## src/rtl/alu_issue_pkg.sv

```systemverilog
// Shared types and constants for the ALU issue block and the ALU it drives.
// Holds the ALU operation encoding, the instruction field positions and the FSM states.
// Optional feature macro used by the other files: ALU_ISSUE_FLAGS_EN.
package alu_issue_pkg;

  typedef enum logic [3:0] {
    ALU_ADD = 4'd0,
    ALU_OR  = 4'd1,
    ALU_AND = 4'd2,
    ALU_XOR = 4'd3,
    ALU_NOT = 4'd4,
    ALU_NEG = 4'd5,
    ALU_ASR = 4'd6,
    ALU_LSL = 4'd7
  } alu_operation_e;

  localparam logic [3:0] OP_LDI = 4'd8;

  // Instruction field positions: [15:12] op, [11:9] rd, [8:6] ra, [5:3] rb, [2:0] reserved.
  localparam int OP_MSB  = 15;
  localparam int OP_LSB  = 12;
  localparam int RD_MSB  = 11;
  localparam int RD_LSB  = 9;
  localparam int RA_MSB  = 8;
  localparam int RA_LSB  = 6;
  localparam int RB_MSB  = 5;
  localparam int RB_LSB  = 3;
  localparam int IMM_MSB = 8;
  localparam int IMM_LSB = 0;

  typedef enum logic [1:0] {
    S_IDLE = 2'd0,
    S_EXEC = 2'd1,
    S_WB   = 2'd2
  } state_e;

  // Opcodes 0-7 go through the ALU.
  function automatic logic is_alu_op(input logic [3:0] op);
    return op < OP_LDI;
  endfunction

endpackage

```

## src/rtl/alu_issue_if.sv

```systemverilog
// Bundle of the instruction handshake, ALU operand/result and debug read signals.
// master: the alu_issue block; slave: instruction source, ALU and debug observer.
// flags_o exists only when ALU_ISSUE_FLAGS_EN is defined.
interface alu_issue_if #(
  parameter int Width = 16
);
  import alu_issue_pkg::*;

  logic                 instr_valid_i;
  logic                 instr_ready_o;
  logic [15:0]          instr_i;
  logic [Width-1:0]     alu_a_o;
  logic [Width-1:0]     alu_b_o;
  alu_operation_e       alu_op_o;
  logic [Width-1:0]     alu_result_i;
  logic                 done_o;
  logic                 err_o;
  logic [2:0]           dbg_addr_i;
  logic [Width-1:0]     dbg_data_o;
`ifdef ALU_ISSUE_FLAGS_EN
  logic [1:0]           flags_o;
`endif

  modport master (
    input  instr_valid_i, instr_i, alu_result_i, dbg_addr_i,
    output instr_ready_o, alu_a_o, alu_b_o, alu_op_o, done_o, err_o, dbg_data_o
`ifdef ALU_ISSUE_FLAGS_EN
    , output flags_o
`endif
  );

  modport slave (
    output instr_valid_i, instr_i, alu_result_i, dbg_addr_i,
    input  instr_ready_o, alu_a_o, alu_b_o, alu_op_o, done_o, err_o, dbg_data_o
`ifdef ALU_ISSUE_FLAGS_EN
    , input flags_o
`endif
  );

endinterface

```

## src/rtl/alu_issue_regfile.sv

```systemverilog
// NumRegs x Width register file: two operand read ports, one debug read port, one write port.
// Reads are combinational; a write lands on the rising edge and is readable the next cycle.
// No backpressure; async active-low reset clears every entry to 0.
module alu_issue_regfile
  import alu_issue_pkg::*;
#(
  parameter int Width   = 16,
  parameter int NumRegs = 8,
  localparam int AddrW  = $clog2(NumRegs)
) (
  input  logic             clk_i,
  input  logic             rst_ni,
  input  logic [AddrW-1:0] ra_addr_i,
  output logic [Width-1:0] ra_data_o,
  input  logic [AddrW-1:0] rb_addr_i,
  output logic [Width-1:0] rb_data_o,
  input  logic [AddrW-1:0] dbg_addr_i,
  output logic [Width-1:0] dbg_data_o,
  input  logic             we_i,
  input  logic [AddrW-1:0] waddr_i,
  input  logic [Width-1:0] wdata_i
);

  logic [Width-1:0] rf_q [NumRegs];
  logic [Width-1:0] rf_d [NumRegs];

  always_comb begin
    rf_d = rf_q;
    if (we_i) rf_d[waddr_i] = wdata_i;
  end

  always_ff @(posedge clk_i or negedge rst_ni) begin
    if (!rst_ni) begin
      for (int i = 0; i < NumRegs; i++) rf_q[i] <= '0;
    end else begin
      rf_q <= rf_d;
    end
  end

  assign ra_data_o  = rf_q[ra_addr_i];
  assign rb_data_o  = rf_q[rb_addr_i];
  assign dbg_data_o = rf_q[dbg_addr_i];

endmodule

```

## src/rtl/alu_issue.sv

```systemverilog
// Issues one 16-bit instruction at a time to an external combinational ALU and writes back the result.
// Handshake in cycle N -> operands on the ALU in N+1 -> write-back with done_o (and err_o) in N+2.
// instr_ready_o is high only in S_IDLE and out of reset, so at most one instruction per 3 cycles.
// Ports: clk_i, rst_ni plain; everything else through alu_issue_if.master (instr, ALU, done/err, debug).
// Optional: ALU_ISSUE_FLAGS_EN adds flags_o = {N, Z} updated on every legal write-back.
module alu_issue
  import alu_issue_pkg::*;
#(
  parameter int Width   = 16,
  parameter int NumRegs = 8
) (
  input  logic        clk_i,
  input  logic        rst_ni,
  alu_issue_if.master bus
);

  state_e         state_q, state_d;
  logic [3:0]     op_q, op_d;
  logic [2:0]     rd_q, rd_d;
  logic [8:0]     imm_q, imm_d;
  logic [Width-1:0] alu_a_q, alu_a_d;
  logic [Width-1:0] alu_b_q, alu_b_d;
  alu_operation_e alu_op_q, alu_op_d;
  logic [Width-1:0] result_q, result_d;
  logic           done_q, done_d;
  logic           err_q, err_d;
`ifdef ALU_ISSUE_FLAGS_EN
  logic [1:0]     flags_q, flags_d;
`endif

  logic             instr_ready;
  logic             handshake;
  logic [3:0]       op_in;
  logic [Width-1:0] rf_a, rf_b;
  logic             rf_we;

  // Ready is forced low during reset even though the state already reads S_IDLE.
  assign instr_ready = (state_q == S_IDLE) && rst_ni;
  assign handshake   = bus.instr_valid_i && instr_ready;
  assign op_in       = bus.instr_i[OP_MSB:OP_LSB];

  // Illegal opcodes (op > LDI) retire without a write.
  assign rf_we = (state_q == S_WB) && (op_q <= OP_LDI);

  // Operand ports are addressed straight from the incoming instruction so the
  // operands can be registered on the handshake edge; the regfile cannot change
  // in S_IDLE, so this is the same value S_EXEC would see.
  alu_issue_regfile #(
    .Width   (Width),
    .NumRegs (NumRegs)
  ) u_regfile (
    .clk_i      (clk_i),
    .rst_ni     (rst_ni),
    .ra_addr_i  (bus.instr_i[RA_MSB:RA_LSB]),
    .ra_data_o  (rf_a),
    .rb_addr_i  (bus.instr_i[RB_MSB:RB_LSB]),
    .rb_data_o  (rf_b),
    .dbg_addr_i (bus.dbg_addr_i),
    .dbg_data_o (bus.dbg_data_o),
    .we_i       (rf_we),
    .waddr_i    (rd_q),
    .wdata_i    (result_q)
  );

  always_comb begin
    state_d  = state_q;
    op_d     = op_q;
    rd_d     = rd_q;
    imm_d    = imm_q;
    alu_a_d  = alu_a_q;
    alu_b_d  = alu_b_q;
    alu_op_d = alu_op_q;
    result_d = result_q;
    done_d   = 1'b0;
    err_d    = 1'b0;
`ifdef ALU_ISSUE_FLAGS_EN
    flags_d  = flags_q;
`endif
    case (state_q)
      S_IDLE: begin
        if (handshake) begin
          state_d  = S_EXEC;
          op_d     = op_in;
          rd_d     = bus.instr_i[RD_MSB:RD_LSB];
          // The immediate overlaps ra/rb/reserved, so keeping it keeps every field needed.
          imm_d    = bus.instr_i[IMM_MSB:IMM_LSB];
          alu_a_d  = rf_a;
          alu_b_d  = rf_b;
          // LDI and illegal ops leave the ALU on a harmless ADD.
          alu_op_d = is_alu_op(op_in) ? alu_operation_e'(op_in) : ALU_ADD;
        end
      end
      S_EXEC: begin
        state_d  = S_WB;
        result_d = (op_q == OP_LDI) ? Width'($signed(imm_q)) : bus.alu_result_i;
        // done/err are registered, so setting them here makes them pulse in S_WB.
        done_d   = 1'b1;
        err_d    = (op_q > OP_LDI);
      end
      S_WB: begin
        state_d = S_IDLE;
`ifdef ALU_ISSUE_FLAGS_EN
        if (op_q <= OP_LDI) flags_d = {result_q[Width-1], (result_q == '0)};
`endif
      end
      default: state_d = S_IDLE;
    endcase
  end

  always_ff @(posedge clk_i or negedge rst_ni) begin
    if (!rst_ni) begin
      state_q  <= S_IDLE;
      op_q     <= '0;
      rd_q     <= '0;
      imm_q    <= '0;
      alu_a_q  <= '0;
      alu_b_q  <= '0;
      alu_op_q <= ALU_ADD;
      result_q <= '0;
      done_q   <= 1'b0;
      err_q    <= 1'b0;
`ifdef ALU_ISSUE_FLAGS_EN
      flags_q  <= 2'b00;
`endif
    end else begin
      state_q  <= state_d;
      op_q     <= op_d;
      rd_q     <= rd_d;
      imm_q    <= imm_d;
      alu_a_q  <= alu_a_d;
      alu_b_q  <= alu_b_d;
      alu_op_q <= alu_op_d;
      result_q <= result_d;
      done_q   <= done_d;
      err_q    <= err_d;
`ifdef ALU_ISSUE_FLAGS_EN
      flags_q  <= flags_d;
`endif
    end
  end

  assign bus.instr_ready_o = instr_ready;
  assign bus.alu_a_o       = alu_a_q;
  assign bus.alu_b_o       = alu_b_q;
  assign bus.alu_op_o      = alu_op_q;
  assign bus.done_o        = done_q;
  assign bus.err_o         = err_q;
`ifdef ALU_ISSUE_FLAGS_EN
  assign bus.flags_o       = flags_q;
`endif

endmodule

```

## src/flat_wrapper.sv

```systemverilog
// flat-port wrapper written by rule: the top's interface ports become plain ports
module alu_issue_flat import alu_issue_pkg::*;
#(
  parameter int Width   = 16,
  parameter int NumRegs = 8
)
  (clk_i, rst_ni, bus_instr_valid_i, bus_instr_i, bus_alu_result_i, bus_dbg_addr_i, bus_instr_ready_o, bus_alu_a_o, bus_alu_b_o, bus_alu_op_o, bus_done_o, bus_err_o, bus_dbg_data_o);
  alu_issue_if #(.Width(Width)) bus_i ();
  input  logic clk_i;
  input  logic rst_ni;
  input wire logic [$bits(bus_i.instr_valid_i)-1:0] bus_instr_valid_i;
  input wire logic [$bits(bus_i.instr_i)-1:0] bus_instr_i;
  input wire logic [$bits(bus_i.alu_result_i)-1:0] bus_alu_result_i;
  input wire logic [$bits(bus_i.dbg_addr_i)-1:0] bus_dbg_addr_i;
  output wire logic [$bits(bus_i.instr_ready_o)-1:0] bus_instr_ready_o;
  output wire logic [$bits(bus_i.alu_a_o)-1:0] bus_alu_a_o;
  output wire logic [$bits(bus_i.alu_b_o)-1:0] bus_alu_b_o;
  output wire logic [$bits(bus_i.alu_op_o)-1:0] bus_alu_op_o;
  output wire logic [$bits(bus_i.done_o)-1:0] bus_done_o;
  output wire logic [$bits(bus_i.err_o)-1:0] bus_err_o;
  output wire logic [$bits(bus_i.dbg_data_o)-1:0] bus_dbg_data_o;
  assign bus_i.instr_valid_i = bus_instr_valid_i;
  assign bus_i.instr_i = bus_instr_i;
  assign bus_i.alu_result_i = bus_alu_result_i;
  assign bus_i.dbg_addr_i = bus_dbg_addr_i;
  assign bus_instr_ready_o = bus_i.instr_ready_o;
  assign bus_alu_a_o = bus_i.alu_a_o;
  assign bus_alu_b_o = bus_i.alu_b_o;
  assign bus_alu_op_o = bus_i.alu_op_o;
  assign bus_done_o = bus_i.done_o;
  assign bus_err_o = bus_i.err_o;
  assign bus_dbg_data_o = bus_i.dbg_data_o;
  alu_issue #(.Width(Width), .NumRegs(NumRegs)) u_core (.clk_i(clk_i), .rst_ni(rst_ni), .bus(bus_i));
endmodule
```

## config.mk

```make
export PLATFORM = ihp-sg13g2
export DESIGN_NAME = alu_issue_flat
export DESIGN_NICKNAME = d
export VERILOG_FILES = /design/src/rtl/alu_issue_pkg.sv /design/src/rtl/alu_issue_if.sv /design/src/rtl/alu_issue_regfile.sv /design/src/rtl/alu_issue.sv /design/src/flat_wrapper.sv
export SDC_FILE = /design/constraint.sdc
export NUM_CORES = 1
export LEC_CHECK = 0
export BUFFER_PORTS_ARGS = -buffer_cell sg13g2_buf_4
export CELL_PAD_IN_SITES_DETAIL_PLACEMENT = 1
export CELL_PAD_IN_SITES_GLOBAL_PLACEMENT = 1
export CORE_AREA = 17 17 213 216
export CTS_CLUSTER_DIAMETER = 30
export DETAILED_ROUTE_END_ITERATION = 6
export DIE_AREA = 0 0 230 233
export PLACE_DENSITY = 0.94
export SYNTH_ARGS = -nofsm -noshare
export SYNTH_HDL_FRONTEND = slang
export SYNTH_SLANG_ARGS = --single-unit
```

## constraint.sdc

```tcl
create_clock -name clk_i -period 3.05 [get_ports clk_i]
set_input_delay 0.61 -clock clk_i [delete_from_list [all_inputs] [get_ports clk_i]]
set_output_delay 0.61 -clock clk_i [all_outputs]
set_load 0.01 [all_outputs]
```

==> results list, run 1 <==
- The number of max-fanout violations in the final report is 1.
- Rel. slew slack: about three quarters
- For this run, design rule violations remaining after detail routing come to 0.
- After layout, the minimum clock period comes to around 2300 ps.
- Most instantiated flip-flop cell in the synthesis netlist: sg13g2_dfrbpq_1
- Layout Skew: between 7 and 8 ps
- VDD sags by at most 5.158 mV.
* GR peak layer: Metal2
- Across the run, the number of max-cap violations was 0.
- In the final layout, the multi-input gates occupy about 9000 um2.
* Maximum achievable frequency: 439.5 MHz
* Combinational power share: 21.7%
- Entering global routing, the biggest net connects 17 pins.
- The most numerous cell type found on the critical path is sg13g2_buf_4.
- In this run the most critical hold path is launched from u_core.bus.alu_b_o[6].
- Insertion delay to the later sink of the worst-skew pair: 380 ps
* Core region area: 38400 um2
* Number of global-route vias before repair: 8559
* Post-synthesis cell type count: 22
- Post-synth design cell area: roughly 20000 um2
* Endpoint kind of the worst setup timing path: output pin
* Global router's overall resource usage: 11.74%
* Proportion of power drawn by flip-flops and latches: between 50% and 60%
* Violations in the final reports: fanout limit
* Cell with the largest stage delay on the worst path: sg13g2_buf_1
- Clock network fraction of total power: a little under a quarter
* Worst R2R Path Depth: 5
- The run finished, with violations left.
- Diodes inserted: 0
- Library cell with the largest summed area after synthesis: sg13g2_dfrbpq_1
* Worst reg-to-reg setup slack: ~1200 ps
- Unrepaired setup endpoints after global routing: no
- The sequential cells in the finished layout cover a total of 9749 um2.
- In this run, post-CTS hold repair placed 0 buffers.
- Buffers inserted during post-CTS setup optimization: 0
- In this run the worst hold path is classified as flop to flop.
- Final clock period utilization by the worst path: approximately three quarters
- Routed length per instance: 43.02 um
- The initialized floorplan defines 52 standard-cell rows.
- Tap cell count: 0
* Internal portion of total power: 0.007741 W
- The worst register-to-register path begins at u_core.op_q[0].
* Finish-stage setup viols: 0
* Antenna violations before repair: 0
- From bottom edge to top edge, the die measures 233 um.
* WHS Path Cells: 2
- Number of warnings issued by yosys: 1
- Post-Syn Instances: 920
- Most common library cells after synthesis: sg13g2_dfrbpq_1 (199), sg13g2_mux2_1 (176), sg13g2_o21ai_1 (163)
- Synth top area share: 49.43%
* Switching share of total power: 23.93%
- Number of nets in the final layout: 1144
- In this run the static leakage power is 1046 nW.
* CTS buffer count: 49
- For this configuration, the core starts out at a cell density of 51.36%.
- Clock-pin slew was measured on the worst setup and hold paths at roughly 30 ps.
- From synthesis to final layout, the design area changed by 15.01%.
- The worst hold path terminates at u_core.bus.alu_b_o[6].
* Post-synthesis area per instance: 21.44 um2
- In this design, the stage delay of the slowest critical-path cell is 360 ps.
- Fillers: between 2k and 2.5k
- Global routing used about 18% of the available Metal3 tracks.
- Data required time of the worst path: 2440 ps
* Switching power summed over all nets: 0.002435 W
* Antenna viol nets, final: 0
- Fin. max-slew vios: 0
- Root Driver: sg13g2_buf_8
* TritonCTS clock tree: done
* Via count normalized by instance count: roughly 7.5
* Number of nets produced by synthesis: 958
- Cell types occupying the most area after synthesis: sg13g2_dfrbpq_1 (49%), sg13g2_mux2_1 (16%), sg13g2_mux4_1 (12%), sg13g2_o21ai_1 (7.5%), sg13g2_nand2b_1 (6.1%)
- The floorplan step defined a die boundary enclosing 53590 um2.
- Gates resized, CTS repair: 0
* Horizontal die dimension: 230 um
* Crit path DAT: 1670 ps
- Most numerous cell in the Yosys netlist: sg13g2_dfrbpq_1
- The final-report hold violation count came to 0.
- Initial detailed-routing violation count: 571
* CTS Buffer Depth: 3
- For this design, the sink count on the clock tree is between 150 and 200.
- Sequential cell area fraction in the yosys report: about half
* Number of vias in the routed layout: 8334
- Level count of the clock H-tree: 5
- Total overflow reported by the global router: 0
- Global routing used 29.69% of the available Metal2 tracks.
- Final core area utilization: 59.06%
- Global placer's final weighted congestion: 0.4932
- Input and output buffers added on the ports amount to 91.
* Flop and latch count out of synthesis: 199
- Fraction of final layout cells sized beyond drive strength 1: 12.87%
* Fraction of Metal4 tracks used by global routing: 0.6403%
* Total power per unit cell area: 448.7 nW/um2
- For this block, the routed nets add up to about 48 mm of wire.
* Number of primary I/O pins: 93
- The first detailed-routing pass took 5 iterations.
* Worst setup path class: primary input to output pin
- The critical path goes through buf_4 -> buf_1 -> mux4_1 -> mux2_1 -> buf_4.
* Capturing point of the worst reg2reg path: u_core.u_regfile.rf_q[70]
* Wire length of the first global-routing pass: around 70 mm
- At the pin with the least slew margin, the transition time is 659.6 ps.
* Critical path startpoint category: primary input
- Detailed Place HPWL: 33.49 mm
* Final setup TNS: 0 ps
- Max Fanout on Critical Path: 8
placed cells by master, fill, tap and decap left out:
cell             count
sg13g2_dfrbpq_1    199
sg13g2_mux2_1      176
sg13g2_o21ai_1     163
sg13g2_buf_1       142
sg13g2_nand2b_1    132
sg13g2_buf_4        92
sg13g2_mux4_1       64
sg13g2_nand2_1      40
sg13g2_buf_8        33
sg13g2_a21oi_1      16
sg13g2_buf_16       16
sg13g2_nor2_1       10
sg13g2_inv_1        10
sg13g2_nor2b_1       3
sg13g2_and3_1        3
sg13g2_nor3_1        3
sg13g2_a21oi_2       2
sg13g2_nand4_1       2
sg13g2_nand3_1       2
sg13g2_and2_1        1
sg13g2_or3_1         1
sg13g2_tielo         1
layer usage:
metal / wire [um] / part of all wire, %
Metal2: 24670 / 52
Metal5: 0 / 0
Metal3: 20590 / 43
Metal4: 2535 / 5.3
worst max-delay path by stage:
stage / from / to / slack (ps) / depth (start not counted)
floorplan: bus_dbg_addr_i[2] / bus_dbg_data_o[0] / 1060 / 4
global placement: bus_dbg_addr_i[2] / bus_dbg_data_o[15] / 800 / 5
detailed placement: bus_dbg_addr_i[2] / bus_dbg_data_o[0] / 790 / 5
CTS: bus_dbg_addr_i[2] / bus_dbg_data_o[15] / 790 / 5
global route: bus_dbg_addr_i[2] / bus_dbg_data_o[4] / 730 / 5
finish: bus_dbg_addr_i[2] / bus_dbg_data_o[15] / 770 / 5
registers in the layout (all words and copies together) (netlist names), 2 cells and up:
name / count
u_core.bus.alu_op_o: 3
u_core.imm_q: 9
u_core.op_q: 4
u_core.u_regfile.rf_q: 128
u_core.result_q: 16
u_core.rd_q: 3
u_core.bus.alu_a_o: 16
u_core.bus.alu_b_o: 16
u_core.state_q: 2
cells by family after synthesis:
kind of cell / count (synthesis) / share of synthesized area, %
DFF: 199 / 49.43
AOI/OAI and AO/OA: 181 / 8.382
muxes: 240 / 28.56
other: 1 / 0.03680
buffers and inverters: 102 / 4.895
and+or+nand+nor: 197 / 8.694
worst max-delay path, delay by kind of cell:
family | cells | cell delay, ps
buffers and inverters | 3 | 560
multiplexers | 2 | 490
power groups by stage:
| stage | Combinational, W | Sequential, W | Clock [W] |
|---|---|---|---|
| after floorplan | 0.00146 | 0.00526 | 0 |
| after global placement | 0.00203 | 0.00550 | 0 |
| after detailed placement | 0.00213 | 0.00554 | 0 |
| after CTS | 0.00221 | 0.00555 | 0.00240 |
| after global routing | 0.00237 | 0.00565 | 0.00251 |
| final | 0.00221 | 0.00558 | 0.00239 |
layout make-up:
type,count,area share [%]
Multi-Input combinational cell,618,39.68
Clock buffer,49,6.632
Sequential cell,199,42.98
Clock inverter,7,0.1680
Timing Repair Buffer,234,10.43
Tie cell,1,0.03200
Inverter,3,0.07200
metrics by stage:
stage	hold WS (ps)	setup WS, ps	instances	cell area (um2)	power [W]
after global routing	302.8	725.3	1111	22680	0.01053
final	286.1	774.5	1111	22680	0.01018
after floorplan	261.8	1055	920	19720	0.006722
after detailed placement	280.7	791.4	1055	21140	0.007674
after global placement	275.3	804.7	1055	21140	0.007523
after CTS	287.9	786.1	1111	22680	0.01016
(Power assumes the default switching activity.)
==> run 2, diff against run 1 <==
--- a/config.mk
+++ b/config.mk
@@ -8,11 +8,11 @@
 export BUFFER_PORTS_ARGS = -buffer_cell sg13g2_buf_4
 export CELL_PAD_IN_SITES_DETAIL_PLACEMENT = 1
 export CELL_PAD_IN_SITES_GLOBAL_PLACEMENT = 1
-export CORE_AREA = 17 17 213 216
+export CORE_AREA = 17 17 226 229
 export CTS_CLUSTER_DIAMETER = 30
 export DETAILED_ROUTE_END_ITERATION = 6
-export DIE_AREA = 0 0 230 233
-export PLACE_DENSITY = 0.94
+export DIE_AREA = 0 0 243 246
+export PLACE_DENSITY = 0.88
 export SYNTH_ARGS = -nofsm -noshare
 export SYNTH_HDL_FRONTEND = slang
 export SYNTH_SLANG_ARGS = --single-unit
==> constraint.sdc (replaced) <==
create_clock -name clk_i -period 2 [get_ports clk_i]
set_input_delay 0.4 -clock clk_i [delete_from_list [all_inputs] [get_ports clk_i]]
set_output_delay 0.4 -clock clk_i [all_outputs]
set_load 0.01 [all_outputs]
==> results list, run 2 (synthesis gave the netlist of run 1 again) <==
- The run finished, with violations left.
* Violations in the final reports: fanout limit
- The pre-antenna-repair detailed-routing pass consisted of 5 iterations.
- Once detail routing completed, the nets flagged for antenna violations numbered 0.
- The register with the most flip-flops in the layout has around 130 of them.
* CTS buffer count: 49
- In the detailed route, the total length drawn on Metal4 is around 2.5 mm.
- Fraction of Metal4 tracks used by global routing: 0.6568%
* Commonest cells after routing, fill and taps aside: sg13g2_dfrbpq_1 (199), sg13g2_mux2_1 (176), sg13g2_o21ai_1 (163)
* Level count of the clock H-tree: 5
- Final routed wirelength across all metal layers: approximately 47 mm
* Number of buffers inserted by hold repair at cts: 0
* Number of primary I/O pins: 93
- Final core area utilization: 52.83%
* Clock network fraction of total power: 23.6%
* Unrepaired setup endpoints after global routing: no
- The slowest stage of the critical path belongs to the cell sg13g2_mux4_1.
- Buffers inserted during post-CTS setup optimization: 0
* Gates resized, CTS repair: 0
- Switching power summed over all nets: 0.003614 W
- The number of max-fanout violations in the final report is 1.
- Antenna violations before repair: 0
- Counting instances, the worst hold path has a depth of 3.
- Total overflow reported by the global router: 0
* Metal2 layer wirelength in the final routing: 23.88 mm
- For this run, the total global-route usage over all layers was measured as 10.23%.
* Maximum achievable frequency: about 590 MHz
* Total power per unit cell area: 674.4 nW/um2
* Tap cell count: 0
- Summed over all cells, the static leakage comes to around 1300 nW.
- The tool flagged a number of max-cap violations equal to 0.
* Core region area: 43310 um2
- Internal portion of total power: 0.01181 W
* Worst setup path class: primary input to output pin
* Finish-stage setup viols: 0
* Number of nets in the final layout: 1161
- Most numerous cell on the critical path: sg13g2_buf_4
- Metal2 GRT Util: 25.26%
- Max rail drop VDD: 7.402 mV
- Worst reg-to-reg setup slack: just over 400 ps
- The largest single stage delay on the critical path is 290 ps.
* Area taken by multi-input logic gates: roughly 9000 um2
- The die covers 59780 um2.
* Clock slew at the register clock pins of the worst setup and hold paths: roughly 30 ps
* TritonCTS Sinks: 199
- The repair_antennas step left the layout with diodes totalling 0.
- For this configuration, the core starts out at a cell density of between 40% and 50%.
- The first global-routing pass estimated 68.98 mm of wire.
- Via count normalized by instance count: about 7.3
- In the finished design, the share of the clock period the worst path needs comes to between 80% and 90%.
- The detailed router finished its first iteration with 574 violations.
- Number of global-route vias before repair: 8471
* Area used by sequential logic in the layout: 9749 um2
- Switching share of total power: 23.42%
* Largest net degree at the start of global routing: 17
* Register with the highest flop count: u_core.u_regfile.rf_q
- Slew at the pin with the worst max-slew slack: ~560 ps
* Most common library cell in the layout ignoring fill and taps: sg13g2_dfrbpq_1
- The final-report hold violation count is 0.
- Rel. slew slack: 77.85%
- The worst register-to-register path has a depth of 5.
- Area grow syn2layout: 16.02%
- In this run the worst path has a maximum fanout of 6.
* CTS Buffer Depth: 3
- Height of the die: 246 um
* Final setup TNS: 0 ps
* Endpoint kind of the worst setup timing path: output pin
- The final route contains 8235 vias.
- Global routing consumed, on the Metal3 layer, 15.91% of the routing resources.
* Data required time of the worst path: between 1500 and 2000 ps
* Root Driver: sg13g2_buf_8
- Clock latency on the worst-skew pair, taken at its later pin, is around 370 ps.
- GR peak layer: Metal2
* Detailed Place HPWL: 33.12 mm
* Crit path DAT: ~1300 ps
* Critical path startpoint category: primary input
* Combinational power share: about 22%
- The filler cells instantiated in the layout total 2625.
- Layout Skew: 6.495 ps
- Buffers placed on the I/O ports in this run total between 90 and 100.
- The congestion estimate from routability-driven global placement came to 0.4748.
- TritonCTS built the clock tree.
- Fin. max-slew vios: 0
- In the routed design, unresolved DRC markers number 0.
- Hold Path Class: primary input to flop
* Fraction of final layout cells sized beyond drive strength 1: 14.45%
- Num rows: 55
- The routed design uses roughly 20 mm of Metal3 wire.
- The critical path goes through buf_4 -> buf_1 -> mux4_1 -> mux2_1 -> buf_4.
- For the finished layout, the period the worst path requires is approximately 1700 ps.
- After detailed routing, the average wire length per cell comes to 41.48 um.
- From left edge to right edge, the die measures about 240 um.
- Sequential cells burn 54.8% of the power.
[run 2: cell types whose count changed in the layout (fill, tap and decap cells not counted), sizes merged]
cell  change
buf      +17
[run 2: path summary, 6_finish.rpt]
kind | startpoint | endpoint
max in group asynchronous | rst_ni | u_core.bus.alu_a_o[4]
max reg2reg | u_core.op_q[0] | u_core.u_regfile.rf_q[15]
max | bus_dbg_addr_i[2] | bus_dbg_data_o[12]
min reg2reg | u_core.bus.alu_b_o[14] | u_core.bus.alu_b_o[14]
min in group asynchronous | rst_ni | u_core.u_regfile.rf_q[109]
min | bus_instr_i[13] | u_core.bus.alu_op_o[1]
[run 2: area by class of cell]
| class | count | share of cell area [%] |
|---|---|---|
| Inverter | 3 | 0.07137 |
| Clock inverter | 7 | 0.1665 |
| Tie cell | 1 | 0.03172 |
| Timing Repair Buffer | 251 | 11.21 |
| Sequential cell | 199 | 42.61 |
| Multi-Input combinational cell | 618 | 39.33 |
| Clock buffer | 49 | 6.574 |
[run 2: power groups by stage]
| stage | combinational [W] | sequential, W | clock (W) |
|---|---|---|---|
| floorplan | 0.00222 | 0.00803 | 0 |
| global placement | 0.00313 | 0.00839 | 0 |
| detailed placement | 0.00326 | 0.00845 | 0 |
| CTS | 0.00334 | 0.00844 | 0.00364 |
| global route | 0.00359 | 0.00860 | 0.00381 |
| finish | 0.00333 | 0.00845 | 0.00364 |
[run 2: per-stage QoR]
step                      total power (W)  worst slack, ps  hold slack [ps]  cells  area [um2]
after floorplan                   0.01025            425.5            261.8    920       19720
after global placement            0.01151            313.7            275.0   1072       21340
after detailed placement          0.01171            306.1            281.0   1072       21340
after CTS                         0.01543            302.1            187.7   1128       22880
after global routing              0.01600            263.4            186.3   1128       22880
final                             0.01543            315.3            212.0   1128       22880
[run 2: metal layers]
layer | vias up | share of wire (%)
Metal5 | - | 0.073
Metal2 | 3996 | 51
Metal1 | 3943 | -
Metal3 | 290 | 44
Metal4 | 6 | 5.2
[run 2: critical path, delay by kind of cell]
kind	cells	cell delay, ps
buf+inv	3	430
mux	2	440
==> run 3, diff against run 2 <==
--- a/config.mk
+++ b/config.mk
@@ -5,14 +5,15 @@
 export SDC_FILE = /design/constraint.sdc
 export NUM_CORES = 1
 export LEC_CHECK = 0
+export ABC_AREA = 1
 export BUFFER_PORTS_ARGS = -buffer_cell sg13g2_buf_4
 export CELL_PAD_IN_SITES_DETAIL_PLACEMENT = 1
 export CELL_PAD_IN_SITES_GLOBAL_PLACEMENT = 1
-export CORE_AREA = 17 17 226 229
+export CORE_AREA = 17 17 233 236
 export CTS_CLUSTER_DIAMETER = 30
 export DETAILED_ROUTE_END_ITERATION = 6
-export DIE_AREA = 0 0 243 246
-export PLACE_DENSITY = 0.88
+export DIE_AREA = 0 0 250 253
+export PLACE_DENSITY = 0.91
 export SYNTH_ARGS = -nofsm -noshare
 export SYNTH_HDL_FRONTEND = slang
 export SYNTH_SLANG_ARGS = --single-unit
==> constraint.sdc (replaced) <==
create_clock -name clk_i -period 1.7 [get_ports clk_i]
set_input_delay 0.34 -clock clk_i [delete_from_list [all_inputs] [get_ports clk_i]]
set_output_delay 0.34 -clock clk_i [all_outputs]
set_load 0.01 [all_outputs]
==> results list, run 3 <==
- Outcome: complete, but fails checks
- The checks that failed: fanout limit.
- The multi-input combinational cells in the finished layout cover a total of 9712 um2.
* Max FFs per register: 128
* Highest cell delay on the worst timing path: roughly 190 ps
* Data required time of the worst path: 1360 ps
- Combinational family with the most area after synthesis: simple AND/OR/NAND/NOR gates
- The number of max-fanout violations in the final report is 1.
- For this run, the number of Yosys warnings is 1.
- Maximum achievable frequency: 613.9 MHz
* Final clock period utilization by the worst path: 95.82%
- Synth top area share: between 40% and 50%
* Buffers inserted during post-CTS setup optimization: 0
- Grouping stages by cell kind, the critical path spends the most delay in buffers and inverters.
- Fin. max-slew vios: 0
- Number of buffers inserted by hold repair at cts: 0
- Cell types occupying the most area after synthesis: sg13g2_dfrbpq_1 (45%), sg13g2_nand2_1 (13%), sg13g2_o21ai_1 (7.1%), sg13g2_nand3_1 (6.8%), sg13g2_a21oi_1 (6.2%)
* Post-Syn Instances: 1600
* Max Fanout on Critical Path: 8
* Wire length of the first global-routing pass: roughly 95 mm
- Net switching is between 20% and 30% of the power.
- Max-cap violations: 0
- TritonCTS built the clock tree.
* Finish-stage setup viols: 0
- Headroom to the max-slew limit came out at roughly 83%.
* Crit path DAT: 1290 ps
* Number of nets in the final layout: 1872
- Root Driver: sg13g2_buf_8
* Number of nets produced by synthesis: 1638
- The analysis attributes to cell leakage a power of roughly 1300 nW.
- Routed length per instance: 33.88 um
- For this run, design rule violations remaining after detail routing come to 0.
- In the final layout, the share of cells above drive strength 1 is 11.85%.
- After detailed routing, the total wire length is roughly 62 mm.
- For the pin with the worst max-slew slack, the measured transition is 427.4 ps.
- The path class of the tightest hold or removal check is primary input to flop.
- In this run, the clock network consumes 23.7% of the power.
* Fillers: between 3k and 4k
- The mapped netlist covers 21650 um2.
- The floorplan step defined a die boundary enclosing 63250 um2.
* Clock slew at the register clock pins of the worst setup and hold paths: 30 ps
- Proportion of power drawn by flip-flops and latches: 55.1%
- Min-Delay Startpoint: bus_instr_i[15]
* Level count of the clock H-tree: 5
- Internal portion of total power: 0.01305 W
* Number of primary I/O pins: 93
- The finished layout holds 1839 standard cells, fillers aside.
- Largest net degree at the start of global routing: 17
- In this run the remaining antenna-violating nets after routing total 0.
- Insertion delay to the later sink of the worst-skew pair: 380 ps
- The clock arrives with 9.202 ps of skew.
- Post-synthesis mux area share: less than 1%
- Buf/Inv on CP: 4
- IR analysis of the VDD net gives a maximum drop of 21.19 mV.
- Via count normalized by instance count: 6.749
* Cell with the largest stage delay on the worst path: sg13g2_buf_1
- Most common library cells after synthesis: sg13g2_nand2_1 (387), sg13g2_dfrbpq_1 (199), sg13g2_o21ai_1 (169)
- Counting flops per register, the top entry is u_core.u_regfile.rf_q.
- Of the total power, combinational logic draws 21.2%.
- Library cell with the largest summed area after synthesis: sg13g2_dfrbpq_1
- Worst setup path class: primary input to output pin
* Xor/xnor cell area share of the yosys netlist: 0%
- Buffers inserted during clock tree synthesis total 49.
- For this run, the total global-route usage over all layers was measured as around an eighth.
- After synthesis the netlist holds a flip-flop and latch count of between 150 and 200.
* Diodes inserted: 0
* # port buffers: roughly 90
- Pre-Repair DR Iteration Count: 5
- The initial utilization of the core area, before any placement, comes to 46.61%.
* Gates resized, CTS repair: 0
* Unrepaired setup endpoints after global routing: no
* Post-synthesis cell type count: 24
- Tap cell count: 0
- A synthesized cell averages 13.53 um2.
- From synthesis to final layout, the design area changed by 14.54%.
- The routed layout has 12.41k vias.
* Global placer's final weighted congestion: 0.5352
* Core region area: approximately 46000 um2
* Initial detailed-routing violation count: 960
- TritonCTS Sinks: 199
* Sequential cell area fraction in the yosys report: 45.04%
- The worst register-to-register path begins at u_core.rd_q[1].
* Number of global-route vias before repair: 12.43k
- Minimum period implied by the final worst setup slack: 1629 ps
- The analysis attributes to net switching a power of 0.005169 W.
- Once detailed placement completed, the half-perimeter wirelength came to about 48 mm.
- Registers take roughly 9800 um2.
- Most common library cell in the layout ignoring fill and taps: sg13g2_nand2_1
* Num rows: 57
* Endpoint kind of the worst setup timing path: output pin
- Most instantiated flip-flop cell in the synthesis netlist: sg13g2_dfrbpq_1
* Fraction of the mapped netlist area in compound gates: between 10 and 15%
- The final-report hold violation count was 0.
- The die is between 200 and 300 um tall.
- Horizontal die dimension: 250 um
* Final setup TNS: 0 ps
- In this run the worst setup path begins at bus_dbg_addr_i[2].
* Simple-gate share of the synthesized area: between 20% and 30%
* CTS Buffer Depth: 3
- Global routing finished with a remaining overflow of 0.
- Commonest cells after routing, fill and taps aside: sg13g2_nand2_1 (387), sg13g2_buf_1 (204), sg13g2_dfrbpq_1 (195)
- Total power per unit cell area: 734.9 nW/um2
- Antenna violations before repair: 0
- Cell chain of the critical path: buf_4 -> buf_1 -> buf_2 -> nand2_1 -> o21ai_1 -> a21oi_1 -> a21oi_1 -> buf_4
- Placed cells: 1783
* Most numerous cell in the Yosys netlist: sg13g2_nand2_1
* Critical path startpoint category: primary input
## run 3: per-layer routing
layer | vias to the layer above | wire, um | part of all wire (%) | global-route usage [%]
Metal1 | 5889 | - | - | -
Metal2 | 5908 | 31410 | 50 | 32.69
Metal3 | 594 | 26600 | 43 | 19.67
Metal4 | 21 | 4111 | 6.6 | 0.7332
Metal5 | - | 178 | 0.29 | 0
## run 3: layout make-up
cell class              count  area share [%]
inverters                 100           2.232
repair buffers            328           13.00
clock buffers              49           6.067
flip-flops and latches    199           39.35
tie cells                   1         0.02927
clock inverters             7          0.1537
multi-input cells        1155           39.17
## run 3: final timing paths
| check | end | slack [ps] | cells after the start |
|---|---|---|---|
| setup / recovery | bus_dbg_data_o[11] | 70 | 8 |
| hold / removal | u_core.bus.alu_op_o[1] | 130 | 2 |
| setup reg to reg | u_core.u_regfile.rf_q[92] | 160 | 5 |
| hold reg to reg | u_core.u_regfile.rf_q[104] | 290 | 2 |
| max in group asynchronous | u_core.u_regfile.rf_q[119] | 450 | 6 |
| min in group asynchronous | u_core.u_regfile.rf_q[67] | 180 | 1 |
## run 3: cells by family (layout without fill, tap and decap cells)
group           after synthesis  in the layout
buf+inv                     245            484
mux                           7              7
flops                       199            199
compound gates              339            339
simple gates                809            809
other cells                   1              1
## run 3: per-stage QoR
| stage | power (W) | setup slack [ps] | utilization (%) | area (um2) | hold slack (ps) |
|---|---|---|---|---|---|
| 2_1_floorplan | 0.01175 | 398.7 | - | 21650 | 265.1 |
| 3_3_place_gp | 0.01346 | 114.8 | 50.02 | 23230 | 277.1 |
| 3_5_place_dp | 0.01372 | 78.39 | 50.02 | 23230 | 279.9 |
| 4_1_cts | 0.01812 | 42.44 | 53.34 | 24770 | 103.9 |
| 5_1_grt | 0.01897 | 0.02476 | 53.39 | 24790 | 90.52 |
| 6_report | 0.01822 | 71.13 | 53.39 | 24790 | 131.2 |
## run 3: power groups by stage
stage / Sequential [W] / Clock [W] / Combinational, W
after floorplan: 0.00951 / 0 / 0.00224
after global placement: 0.00995 / 0 / 0.00351
after detailed placement: 0.0100 / 0 / 0.00370
after CTS: 0.0100 / 0.00432 / 0.00381
after global routing: 0.0102 / 0.00453 / 0.00427
final: 0.0100 / 0.00432 / 0.00387
